<file path="config.mk">
export PLATFORM = asap7
export DESIGN_NAME = mux_sel_rr_arbiter
export DESIGN_NICKNAME = d
export VERILOG_FILES = /design/src/rtl/mux_sel_rr_arbiter.sv
export SDC_FILE = /design/constraint.sdc
export NUM_CORES = 1
export LEC_CHECK = 0
export BUFFER_PORTS_ARGS = -buffer_cell BUFx2_ASAP7_75t_R
export CORE_ASPECT_RATIO = 0.5
export CORE_UTILIZATION = 40
export CORNER = BC
export DETAILED_ROUTE_END_ITERATION = 8
export GPL_ROUTABILITY_DRIVEN = 0
export GPL_TIMING_DRIVEN = 0
export HOLD_SLACK_MARGIN = 3.0
export PLACE_DENSITY = 0.63
export SLEW_MARGIN = 15
export SYNTH_ARGS = -nofsm -noshare
export SYNTH_HDL_FRONTEND = slang
export SYNTH_SLANG_ARGS = --single-unit
</file>
<file path="constraint.sdc">
# times in ps, capacitances in fF
create_clock -name clk -period 340 [get_ports clk]
set_input_delay 17 -clock clk [delete_from_list [all_inputs] [get_ports clk]]
set_output_delay 17 -clock clk [all_outputs]
set_load 10 [all_outputs]
</file>
<file path="src/rtl/mux_sel_rr_arbiter.sv">
// Round-robin arbiter for four requesters sharing one resource through a 4:1 mux.
// Grants are registered and one-hot; an owner may hold the grant, bounded by MAX_HOLD while others wait.
module mux_sel_rr_arbiter #(
    parameter int MAX_HOLD = 8,
    parameter int CNT_W    = 4
) (
    input  logic       clk,
    input  logic       reset,
    input  logic [3:0] req,
    output logic [3:0] gnt,
    output logic [1:0] sel,
    output logic       busy,
    output logic [1:0] owner_id
);

    typedef enum logic {IDLE, GRANT} state_t;

    state_t             state, state_nxt;
    logic [1:0]         ptr, ptr_nxt;
    logic [1:0]         sel_nxt;
    logic [3:0]         gnt_nxt;
    logic [CNT_W-1:0]   cnt, cnt_nxt;
    logic [3:0]         others;
    logic [1:0]         win_all;
    logic [1:0]         win_others;

    // First set bit of r searching upward from p, wrapping mod 4; caller guarantees r != 0.
    function automatic logic [1:0] pick(input logic [3:0] r, input logic [1:0] p);
        logic [1:0] idx;
        pick = p;
        for (int k = 3; k >= 0; k--) begin
            idx = p + 2'(k);
            if (r[idx]) pick = idx;
        end
    endfunction

    always_comb begin
        state_nxt  = state;
        gnt_nxt    = gnt;
        sel_nxt    = sel;
        ptr_nxt    = ptr;
        cnt_nxt    = cnt;
        others     = req & ~(4'b0001 << sel);
        win_all    = pick(req, ptr);
        win_others = pick(others, ptr);

        case (state)
            IDLE: begin
                if (req != 4'b0000) begin
                    state_nxt = GRANT;
                    gnt_nxt   = 4'b0001 << win_all;
                    sel_nxt   = win_all;
                    ptr_nxt   = win_all + 2'd1;
                    cnt_nxt   = '0;
                end else begin
                    gnt_nxt   = 4'b0000;
                end
            end
            GRANT: begin
                if (!req[sel]) begin
                    cnt_nxt = '0;
                    if (others != 4'b0000) begin
                        gnt_nxt = 4'b0001 << win_all;
                        sel_nxt = win_all;
                        ptr_nxt = win_all + 2'd1;
                    end else begin
                        state_nxt = IDLE;
                        gnt_nxt   = 4'b0000;
                    end
                end else if (others != 4'b0000) begin
                    // Hold time only accumulates while somebody else is waiting.
                    if (cnt == CNT_W'(MAX_HOLD - 1)) begin
                        gnt_nxt = 4'b0001 << win_others;
                        sel_nxt = win_others;
                        ptr_nxt = win_others + 2'd1;
                        cnt_nxt = '0;
                    end else begin
                        cnt_nxt = cnt + 1'b1;
                    end
                end else begin
                    cnt_nxt = '0;
                end
            end
            default: begin
                state_nxt = IDLE;
                gnt_nxt   = 4'b0000;
            end
        endcase
    end

    always_ff @(posedge clk) begin
        if (reset) begin
            state <= IDLE;
            gnt   <= 4'b0000;
            sel   <= 2'd0;
            ptr   <= 2'd0;
            cnt   <= '0;
        end else begin
            state <= state_nxt;
            gnt   <= gnt_nxt;
            sel   <= sel_nxt;
            ptr   <= ptr_nxt;
            cnt   <= cnt_nxt;
        end
    end

    assign busy     = |gnt;
    assign owner_id = sel;

endmodule

</file>
* Yosys cells after proc, flatten, opt, wreduce, memory -nomap -nowiden
Cells that the tools add are included.
** Word-level totals
- Register bits :: 13
- Bits in latches :: 0
- Memory bits (writable) :: 0
- Memory bits (read-only) :: 0
- Input port bits :: 6
- Output and inout port bits :: 9
- Word-level logic and storage cells :: 85
- Memories kept :: 0
** Cells by class
- Add/sub/neg operators :: 6
- Multipliers :: 0
- Div/mod/pow operators :: 0
- Magnitude comparators :: 5
- Equal/unequal tests :: 5
- Shift operators :: 3
- Muxes and demuxes :: 53
- Bitwise logic cells :: 3
- Reductions and logical operators :: 5
** Operators by type and width (number)
- two-way mux 2 bit :: 18
- two-way mux 4 bit :: 9
- binary-select mux 1 bit (select 2 bit) :: 9
- one-hot mux 4 bit (2 select lines) :: 2
- less-than comparator 2 x 3 -> 1 bit, second input constant :: 5
- two-way mux 1 bit :: 12
- left shift 1 x 2 -> 4 bit, first input constant :: 3
- one-hot mux 2 bit (2 select lines) :: 2
- nonzero test 4 bit :: 2
- adder 2 x 1 -> 2 bit, second input constant :: 3
- inequality test 3 x 2 -> 1 bit, second input constant :: 2
- adder 2 bit, second input constant :: 2
- adder 4 x 1 -> 4 bit, second input constant :: 1
- AND 4 bit :: 1
- == test 4 x 3 -> 1 bit, second input constant :: 1
- inverter 4 bit :: 1
- OR reduction 4 bit :: 1
- AND reduction 3 bit :: 1
- inequality test 2 x 1 -> 1 bit, second input constant :: 1
- inequality test 2 bit, second input constant :: 1
- one-hot mux 1 bit (2 select lines) :: 1
- AND reduction 2 bit :: 1
- inverter 1 bit :: 1

* Depth between registers and ports, before layout
Gate-level depths: netlist of run 1.
- Word-level depth :: 14
- Depth in mapped cells :: 9
- Gate-level depth less buffers :: 7

* Worst setup path after synthesis of run 1
No wires, ideal clock.
- Path kind :: reg2reg
- Start :: reg sel[1], in the netlist owner_id[1]
- End :: reg ptr[1]
- Library setup time :: 15.3 ps
- Arrival time :: 225.9 ps
- Slack :: 98.8 ps
- Cell stages (with the launch flop) :: 9
- Clock period less this slack :: 241.2 ps
- Cells stage by stage :: DFFHQNx1 > INVx2 > AO21x1 > OR3x1 > AO32x1 > BUFx3 > OA21x2 > OA33x2 > NAND2x2
** Between the ends
- Cells in the longest elaborated chain, start to end :: 14
** Ends and longest elaborated chain
- from (decl) :: line 11 : output logic [1:0] sel,
- from (signal assigned) :: line 101 : sel <= sel_nxt;
- left shift 1 x 2 -> 4 bit :: line 43 : others = req & ~(4'b0001 << sel);
- inverter 4 bit :: line 43
- AND 4 bit :: line 43
- binary-select mux 1 bit (select 2 bit) :: line 33 : if (r[idx]) pick = idx;
- two-way mux 1 bit (not written as such) :: line 33
- two-way mux 2 bit (4 in a row) :: line 33
- adder 2 x 1 -> 2 bit :: line 75 : ptr_nxt = win_others + 2'd1;
- two-way mux 2 bit :: line 72 : if (cnt == CNT_W'(MAX_HOLD - 1)) begin
- two-way mux 2 bit :: line 70 : end else if (others != 4'b0000) begin
- two-way mux 2 bit :: line 60 : if (!req[sel]) begin
- one-hot mux 2 bit (2 select lines) :: line 47 : case (state)
- to (signal assigned) :: line 102 : ptr <= ptr_nxt;
- to (decl) :: line 19 : logic [1:0] ptr, ptr_nxt;
Several ways; a longest one is shown, not always the timed one. The select of a mux whose other input is x is not followed.
A chain may end at the register's enable or synchronous reset.

* Worst setup path in the final report of run 1
Ends and elaborated chain as after synthesis.

==> results of run 1 <==
-- per-layer routing --
metal / share of wire / wire, µm / global-route usage / vias up
M1: - / - / - / 634
M2: 0.45 / 170 / 0.143 / 823
M3: 0.46 / 172 / 0.111 / 71
M4: 0.069 / 26 / 0.0130 / 10
M5: 0.019 / 7 / 0.0160 / 0
M6: 0 / 0 / 0 / 0
M7: 0 / 0 / 0 / -
-- power groups by stage --
| stage | clock network [µW] | logic [µW] | registers, µW |
|---|---|---|---|
| final | 35.7 | 527 | 105 |
| after global routing | 37.9 | 546 | 106 |
| after CTS | 36.4 | 527 | 105 |
| after detailed placement | 0 | 526 | 107 |
| after global placement | 0 | 524 | 107 |
| after floorplan | 0 | 468 | 105 |
-- area by class of cell --
class                   instances  share of cell area
clock buffers                   4              0.0136
multi-input cells             122               0.628
plain buffers                  13              0.0536
well taps                      34              0.0461
repair buffers                 13              0.0441
inverters                      18              0.0380
flip-flops and latches         13               0.176
-- state kept, by name (all words and copies together) (netlist names) --
| signal | count |
|---|---|
| ptr | 2 |
| state | 1 |
| owner_id | 2 |
| gnt | 4 |
| cnt | 4 |
-- critical path, delay by kind of cell (launching register included) --
kind / cells / cell delay [ps]
flops: 1 / 52
compound gates: 4 / 89
simple gates: 3 / 55
buf+inv: 2 / 42
-- final timing paths --
kind	start	to	slack, ps	depth (start not counted)
max	owner_id[1]	ptr[1]	93	9
min	reset	state	13	3
min reg2reg	cnt[3]	cnt[3]	43	2
max reg2reg	owner_id[1]	ptr[1]	93	9
-- placed cells by master (no fill, tap or decap) --
| cell type | instances |
|---|---|
| AO31x2 | 1 |
| AOI221x1 | 5 |
| OA31x2 | 1 |
| BUFx3 | 1 |
| OAI21x1 | 5 |
| AO221x1 | 4 |
| OA211x2 | 8 |
| AOI211x1 | 2 |
| NOR2x1 | 14 |
| INVx2 | 2 |
| OR3x1 | 11 |
| XOR2x2 | 1 |
| AO21x1 | 12 |
| NAND2x1 | 8 |
| AOI21x1 | 5 |
| NAND2x2 | 1 |
| AND2x2 | 8 |
| AO221x2 | 1 |
| OA33x2 | 1 |
| OR5x1 | 1 |
| OA21x2 | 10 |
| AND3x1 | 5 |
| XNOR2x2 | 2 |
| NOR3x1 | 2 |
| DFFHQNx1 | 13 |
| OAI22x1 | 1 |
| BUFx6f | 2 |
| NAND3x1 | 1 |
| OR2x2 | 3 |
| AO22x1 | 1 |
| INVx1 | 16 |
| AND4x1 | 4 |
| AO32x1 | 2 |
| BUFx4f | 1 |
| BUFx2 | 26 |
| OR4x1 | 2 |
-- through the flow --
| step | util | hold slack, ps |
|---|---|---|
| after floorplan | - | 32.8 |
| final | 0.479 | 12.7 |
| after global routing | 0.479 | 13.4 |
| after detailed placement | 0.471 | 36.8 |
| after global placement | 0.471 | 35.7 |
| after CTS | 0.479 | 11.3 |
-- cell families after synthesis --
logic type,Yosys count,share of synthesized area
flops,13,0.197
buf+inv,31,0.102
xor+xnor,3,0.0250
simple gates,60,0.293
compound gates,59,0.384
-- repair_timing --
item	CTS	global route
setup buffers	0	0
endpoints found under the hold margin	4	0
hold buffers	1	0
==> impl_metrics.env, run 1 <==
export IMPL_status="finished, final reports clean"
export IMPL_fill_cells=265
export IMPL_netlist_area_leader_share=0.197
export IMPL_clkSlewWorstSetupHoldPaths_ps=19
export IMPL_cp_slowest_cell="DFFHQNx1"
export IMPL_ir_drop_mv=8.52
export IMPL_dp_cells=212
export IMPL_layout_min_cycle_time_ps=247
export IMPL_dieWidth_um=11.8
export IMPL_syn_nets=172
export IMPL_rows=17
export IMPL_synth_avg_cell_area_um2=0.116
export IMPL_synth_area_leader_cell="DFFHQNx1"
export IMPL_p_sw_uw=343
export IMPL_layout_drive_gt1_share=0.377
export IMPL_die_h_um=6.91
export IMPL_diodes=0
export IMPL_hp_class="input port to register"
export IMPL_cp_max_fo=10
export IMPL_period_share=0.728
export IMPL_regArea_um2=3.79
export IMPL_dpl_instance_area_um2=21.1
export IMPL_antenna_left=0
export IMPL_synth_area_leaders="DFFHQNx1, NOR2x1, AO21x1, AOI221x1, OA21x2"
export IMPL_clkLatencyLatePin_ps=32
export IMPL_ys_top_cells_by_count="INVx1, NOR2x1, DFFHQNx1"
export IMPL_ctsResizeCount=0
export IMPL_worst_setup_path_type="register to register"
export IMPL_drcViolationCount=0
export IMPL_tns_ps=0
export IMPL_core_area_um2=44.9
export IMPL_h_tree_depth=1
export IMPL_syn_cell_area_um2=19.3
export IMPL_grt_max_degree=11
export IMPL_cp_start_kind="register"
export IMPL_grt_overflow=0
export IMPL_p_per_area_mw_per_mm2=31000
export IMPL_vias=1538
export IMPL_synth_flop_cell="DFFHQNx1"
export IMPL_setup_ws_ps=92.6
export IMPL_initial_core_util=0.430
export IMPL_arrival_ps=274
export IMPL_grt_usage=0.0581
export IMPL_firstDrtPassIters=4
export IMPL_seqPwrFrac=0.157
export IMPL_nets=190
export IMPL_async_reset_ff_frac=0
export IMPL_max_stage_delay_ps=52
export IMPL_cts_root_buf="BUFx2"
export IMPL_cts_buffers_inserted=3
export IMPL_post_dp_hpwl_um=293
export IMPL_ys_ff_latch=13
export IMPL_drt_iter0_markers=33
export IMPL_internal_power_uw=324
export IMPL_crit_required_ps=366
export IMPL_io_buffers=12
export IMPL_cts_num_sinks=13
export IMPL_multiInputGateArea_um2=13.5
export IMPL_yosysMostFrequentCell="INVx1"
export IMPL_cts_buffer_depth=2
export IMPL_yosys_warnings=1
export IMPL_viasPerCell=7.09
export IMPL_route_detailed_wl_per_inst_um=1.73
export IMPL_fin_worst_skew_ps=2.72
export IMPL_p_total_uw=667
export IMPL_slew_headroom=0.871
export IMPL_p_leak_uw=0.0123
export IMPL_area_growth_pct=11.6
export IMPL_power_frac_comb=0.790
export IMPL_grt_first_pass_wirelength_um=635
export IMPL_pin_count=15
export IMPL_setup_viol=0
export IMPL_cp_cell_sequence="BUFx6f -> AND2x2 -> AO21x1 -> OR3x1 -> AO32x1 -> BUFx3 -> OA21x2 -> OA33x2 -> NAND2x2"
export IMPL_fmax_ghz=4.04
export IMPL_synthCells=166
export IMPL_drv_cap=0
export IMPL_rsz0062_at_grt="false"
export IMPL_hold_viol_final=0
export IMPL_drv_slew=0
export IMPL_ys_types=36
export IMPL_wl_um=376
export IMPL_cts_tree="done"
export IMPL_layoutNonFillerInstCount=217
export IMPL_die_area_um2=81.6
export IMPL_clkPwrFrac=0.054
export IMPL_grt_pass1_vias=1401
export IMPL_endpoint_kind="register"
export IMPL_swShare=0.515
export IMPL_stdcell_area_um2=21.5
export IMPL_worst_slew_pin_slew_ps=41.4
export IMPL_pre_cts_ws_ps=89.8
export IMPL_ys_seq_area_frac=0.197
No activity file was read; power rests on OpenSTA's default activity.
==> run 2: changes to the inputs <==
Settings changed: ABC_AREA set to 1, PLACE_DENSITY 0.63 to 0.64.
Clock period 340 ps to 210 ps, I/O delays scaled along.
==> run 2 against run 1 <==
Against the previous run:
- maximum frequency increased by 8.1%
- critical path type unchanged
- area after synthesis is 18% higher
- the run now ends with setup timing unresolved
- largest power group unchanged
- worst setup slack lost 110 ps
- largest cell class unchanged
- combinational power rose by 130%
==> impl_metrics.env, run 2 <==
export IMPL_setup_viol=8
export IMPL_initial_core_util=0.417
export IMPL_clkSlewWorstSetupHoldPaths_ps=13
export IMPL_route_detailed_wl_per_inst_um=1.44
export IMPL_cts_buffers_inserted=3
export IMPL_reg_top3="cnt: 4 flops, gnt: 4 flops"
export IMPL_fmax_ghz=4.37
export IMPL_ys_ff_latch=13
export IMPL_die_area_um2=92.9
export IMPL_p_leak_uw=0.0174
export IMPL_clkLatencyLatePin_ps=37
export IMPL_tns_ps=-93.9
export IMPL_hold_viol_final=0
export IMPL_layout_drive_gt1_share=0.365
export IMPL_p_total_uw=1440
export IMPL_syn_cell_area_um2=22.8
export IMPL_synthCells=216
export IMPL_rows=19
export IMPL_cp_start_kind="register"
export IMPL_netlist_area_leader_share=0.167
export IMPL_io_buffers=11
export IMPL_wl_um=412
export IMPL_cts_tree="done"
export IMPL_vias=1766
export IMPL_worst_slew_pin_slew_ps=58.7
export IMPL_core_area_um2=54.6
export IMPL_drv_cap=0
export IMPL_status="finished, violations left"
export IMPL_grt_pass1_vias=1697
export IMPL_fin_util=0.500
export IMPL_layout_min_cycle_time_ps=229
export IMPL_firstDrtPassIters=2
export IMPL_timing_reg2reg_worst_path_depth=12
export IMPL_dp_cells=265
export IMPL_layout_common_cells="INVx1, NAND2x1, AOI21x1"
export IMPL_ys_top_cells_by_count="NAND2x1, INVx1, AOI21x1"
export IMPL_diodes=0
export IMPL_nets=256
export IMPL_failed_checks="setup timing"
export IMPL_die_h_um=7.33
export IMPL_async_reset_ff_frac=0
export IMPL_drv_slew=0
export IMPL_hp_class="input port to register"
export IMPL_period_share=1.09
export IMPL_cts_buffer_depth=2
export IMPL_reg2reg_to="owner_id[0]"
export IMPL_drt_iter0_markers=30
export IMPL_layoutNonFillerInstCount=287
export IMPL_synth_avg_cell_area_um2=0.105
export IMPL_fill_cells=294
export IMPL_synth_area_leaders="DFFHQNx1, NAND2x1, AOI21x1, OAI21x1, NOR2x1"
export IMPL_grt_overflow=0
export IMPL_cp_max_fo=8
export IMPL_ys_seq_area_frac=0.167
export IMPL_ys_types=28
export IMPL_antenna_left=0
export IMPL_grt_usage=0.0583
export IMPL_min_path_cells=4
export IMPL_hold_start="reset"
export IMPL_synth_flop_cell="DFFHQNx1"
export IMPL_syn_nets=222
export IMPL_worst_setup_path_type="register to register"
export IMPL_crit_required_ps=244
export IMPL_yosysMostFrequentCell="NAND2x1"
export IMPL_ir_drop_mv=12.6
export IMPL_setup_ws_ps=-18.8
export IMPL_grt_max_degree=11
export IMPL_whs_endpoint="ptr[1]"
export IMPL_area_growth_pct=19.9
export IMPL_viasPerCell=6.15
export IMPL_cts_num_sinks=13
export IMPL_r2r_setup_slack_ps=-19
export IMPL_cts_root_buf="BUFx4"
export IMPL_r2r_start="ptr[0]"
export IMPL_synth_area_leader_cell="DFFHQNx1"
export IMPL_drcViolationCount=0
export IMPL_grt_first_pass_wirelength_um=712
export IMPL_h_tree_depth=1
export IMPL_yosys_warnings=1
export IMPL_dieWidth_um=12.7
export IMPL_slew_headroom=0.817
export IMPL_endpoint_kind="register"
export IMPL_post_dp_hpwl_um=337
export IMPL_rsz0062_at_grt="true"
export IMPL_pin_count=15
export IMPL_arrival_ps=262
export IMPL_p_per_area_mw_per_mm2=52800
export IMPL_fin_worst_skew_ps=1.41
-- run 2: cell count changes in the layout (fill, tap and decap cells not counted), moves of 6 or more --
cell | previous run | this run
BUFx2 | 26 | 20
INVx1 | 16 | 28
NOR2x1 | 14 | 22
NAND2x2 | 1 | 13
NAND2x1 | 8 | 28
OA211x2 | 8 | 2
OAI21x1 | 5 | 22
OR3x1 | 11 | 0
BUFx3 | 1 | 16
AOI21x1 | 5 | 24
-- run 2: cells by family (layout without fill, tap and decap cells) --
logic type | after synthesis | after routing | synth area share
and+or+nand+nor | 83 | 83 | 0.352
buffers and inverters | 49 | 82 | 0.129
DFF | 13 | 13 | 0.167
AOI/OAI and AO/OA | 70 | 70 | 0.345
xor gates and xnor gates | 1 | 1 | 0.00705
-- run 2: worst max-delay path, cell delays in order (launching register included) --
cell      delay (ps)
DFFHQNx2          53
INVx3             14
BUFx12f           18
OAI21x1           19
NAND2x1           13
NAND2x2           12
NAND2x1            8
AOI21x1           16
NAND2x2           12
NAND2x2           12
OA21x2            19
OAI21x1           11
AND2x4            17
-- run 2: area by class of cell --
class | count | area, µm² | area share
Sequential cell | 13 | 3.81 | 0.139
Inverter | 38 | 2.01 | 0.0738
Multi-Input combinational cell | 154 | 16.3 | 0.599
Timing Repair Buffer | 29 | 2.35 | 0.0861
Clock buffer | 4 | 0.379 | 0.0139
Buffer | 11 | 1.28 | 0.0470
Tap cell | 38 | 1.11 | 0.0406
-- run 2: what timing repair did --
item,in CTS,in global routing
endpoints found under the setup margin,8,8
setup buffers,13,3
gates resized for setup,4,1
pin swaps,10,3
hold buffers,2,0
hold endpoints to repair,7,0
-- run 2: worst max path at each step --
stage            from     endpoint  slack, ps  cells after the start
3_3_place_gp   ptr[0]  owner_id[0]        -27                     12
5_1_grt        ptr[0]  owner_id[0]        -25                     12
4_1_cts        ptr[0]  owner_id[0]        -19                     12
3_5_place_dp   ptr[0]  owner_id[0]        -28                     12
2_1_floorplan  ptr[0]  owner_id[0]        -15                     12
6_report       ptr[0]  owner_id[0]        -19                     12
-- run 2: layer usage --
layer,part of all wire,GRT usage,vias to the layer above,routed length (µm)
M7,0,0,-,0
M6,0,0,0,0
M5,0.034,0.0169,0,14
M4,0.039,0.0106,18,16
M3,0.50,0.124,65,206
M2,0.42,0.130,933,174
M1,-,-,750,-
-- run 2: power breakdown --
group	internal, µW	switching, µW
Sequential	143	20.0
Combinational	457	748
Clock	40.2	31.1
-- run 2: per-stage QoR --
step                setup WS (ps)  cell area, µm²  hold WS (ps)
finish                      -18.8            27.3          9.24
global route                -25.2            27.3          9.89
CTS                         -19.3            27.0          8.59
detailed placement          -27.6            25.2          29.8
global placement            -27.4            25.2          29.6
floorplan                   -14.9            23.2          26.2
==> run 3: changes to the inputs <==
Settings changed: CTS_CLUSTER_DIAMETER set to 8, PLACE_DENSITY 0.64 to 0.62.
Clock period 210 ps to 290 ps, I/O delays scaled along.
==> run 3 against run 2 <==
Against the previous run:
- the flow now finishes without violations
- worst hold slack lost 5.6 ps
- wire length is 4.1% lower
- register-to-register slack improved by 63 ps
- utilization decreased by 4.0 points
- non-clock buffer count fell by 17
- critical path depth is the same
- count of clock-buffer cells in the layout did not move
- critical endpoint unchanged
- largest cell class unchanged
- highest routed layer unchanged
==> impl_metrics.env, run 3 (synthesized netlist as in run 2, its figures left out) <==
export IMPL_hold_viol_final=0
export IMPL_area_growth_pct=10.4
export IMPL_ctsResizeCount=0
export IMPL_status="finished, final reports clean"
export IMPL_dpl_instance_area_um2=24.7
export IMPL_regArea_um2=3.79
export IMPL_ctsHoldBuffers=1
export IMPL_diodes=0
export IMPL_slew_headroom=0.817
export IMPL_p_leak_uw=0.0153
export IMPL_cts_buffer_depth=2
export IMPL_vias=1687
export IMPL_drcViolationCount=0
export IMPL_crit_required_ps=324
export IMPL_clkSlewWorstSetupHoldPaths_ps=13
export IMPL_hp_class="input port to register"
export IMPL_reg_top3="cnt: 4 flops, gnt: 4 flops"
export IMPL_seqPwrFrac=0.124
export IMPL_initial_core_util=0.417
export IMPL_grt_pass1_vias=1663
export IMPL_firstDrtPassIters=2
export IMPL_nets=239
export IMPL_worst_slew_pin_slew_ps=58.6
export IMPL_period_share=0.846
export IMPL_grt_usage=0.0558
export IMPL_h_tree_depth=1
export IMPL_cts_tree="done"
export IMPL_p_total_uw=941
export IMPL_cp_start_kind="register"
export IMPL_worst_setup_path_type="register to register"
export IMPL_fin_worst_skew_ps=1.37
export IMPL_post_dp_hpwl_um=338
export IMPL_antenna_left=0
export IMPL_dieWidth_um=12.7
export IMPL_post_cts_setup_buffers=0
export IMPL_cts_root_buf="BUFx4"
export IMPL_drv_cap=0
export IMPL_io_buffers=11
export IMPL_setup_viol=0
export IMPL_grt_first_pass_wirelength_um=683
export IMPL_p_per_area_mw_per_mm2=37400
export IMPL_rows=19
export IMPL_arrival_ps=279
export IMPL_fill_cells=288
export IMPL_swShare=0.583
export IMPL_viasPerCell=6.25
export IMPL_drt_iter0_markers=24
export IMPL_pin_count=15
export IMPL_power_frac_comb=0.821
export IMPL_cp_max_fo=10
export IMPL_layout_min_cycle_time_ps=245
export IMPL_tns_ps=0
export IMPL_cp_cell_sequence="INVx2 -> BUFx6f -> OAI21x1 -> NAND2x1 -> NAND2x2 -> NAND2x1 -> AOI21x1 -> NAND2x2 -> NAND2x2 -> OA21x2 -> OAI21x1 -> AND2x4"
export IMPL_ir_drop_mv=8.55
export IMPL_max_stage_delay_ps=53
export IMPL_layout_drive_gt1_share=0.276
export IMPL_fmax_ghz=4.08
export IMPL_grt_max_degree=11
export IMPL_setup_ws_ps=44.7
export IMPL_pre_cts_ws_ps=44.5
export IMPL_multiInputGateArea_um2=16.0
export IMPL_layout_common_cells="NAND2x1, INVx1, AOI21x1"
export IMPL_grt_overflow=0
export IMPL_clkPwrFrac=0.055
export IMPL_cts_num_sinks=13
export IMPL_core_area_um2=54.6
export IMPL_wl_um=395
export IMPL_die_area_um2=92.9
export IMPL_rsz0062_at_grt="false"
export IMPL_layout_commonest_cell="NAND2x1"
export IMPL_cp_slowest_cell="DFFHQNx1"
export IMPL_crit_top_cell="NAND2x2"
export IMPL_p_sw_uw=549
export IMPL_internal_power_uw=392
export IMPL_route_detailed_wl_per_inst_um=1.46
export IMPL_drv_slew=0
export IMPL_clkLatencyLatePin_ps=36
export IMPL_cts_buffers_inserted=3
export IMPL_stdcell_area_um2=25.1
export IMPL_die_h_um=7.33
export IMPL_endpoint_kind="register"
[run 3: cell types whose count changed in the layout (fill, tap and decap cells not counted), moves of 2 or more]
cell and delta:
BUFx3 -15, NAND2x1 +5, NAND2x2 -5, AO21x1 +2, AO21x2 -2, INVx1 +2
[run 3: area by class of cell]
type,count,share of cell area
clock buffer,4,0.0151
multi-input combinational,154,0.638
timing repair buffer,12,0.0348
inverter,38,0.0743
tap,38,0.0441
sequential,13,0.151
buffer,11,0.0429
[run 3: per-stage QoR]
stage,hold WS (ps),util,std cells
finish,3.69,0.460,270
CTS,3.61,0.460,270
global route,4.41,0.460,270
floorplan,28.7,-,216
detailed placement,31.8,0.452,265
global placement,32.0,0.452,265
[run 3: power by group through the flow]
stage | clock network [µW] | logic [µW] | registers (µW)
6_report | 51.7 | 772 | 117
3_3_place_gp | 0 | 768 | 119
3_5_place_dp | 0 | 775 | 119
4_1_cts | 53.3 | 776 | 117
2_1_floorplan | 0 | 701 | 118
5_1_grt | 55.1 | 806 | 118
[run 3: layer usage]
layer,global-route usage,wire [µm]
M3,0.120,196
M4,0.00719,10
M7,0,0
M2,0.122,170
M5,0.0212,17
M6,0,0
[run 3: critical path, delay by kind of cell (launching register included)]
| family | cells | cell delay [ps] |
|---|---|---|
| flops | 1 | 53 |
| simple gates | 6 | 76 |
| buf+inv | 2 | 38 |
| compound gates | 4 | 71 |
[run 3: worst paths after layout]
kind	start	end	slack, ps	cells after the start
setup / recovery	ptr[0]	owner_id[0]	45	12
hold / removal	reset	ptr[0]	4	3
setup reg to reg	ptr[0]	owner_id[0]	45	12
hold reg to reg	cnt[3]	cnt[3]	43	2
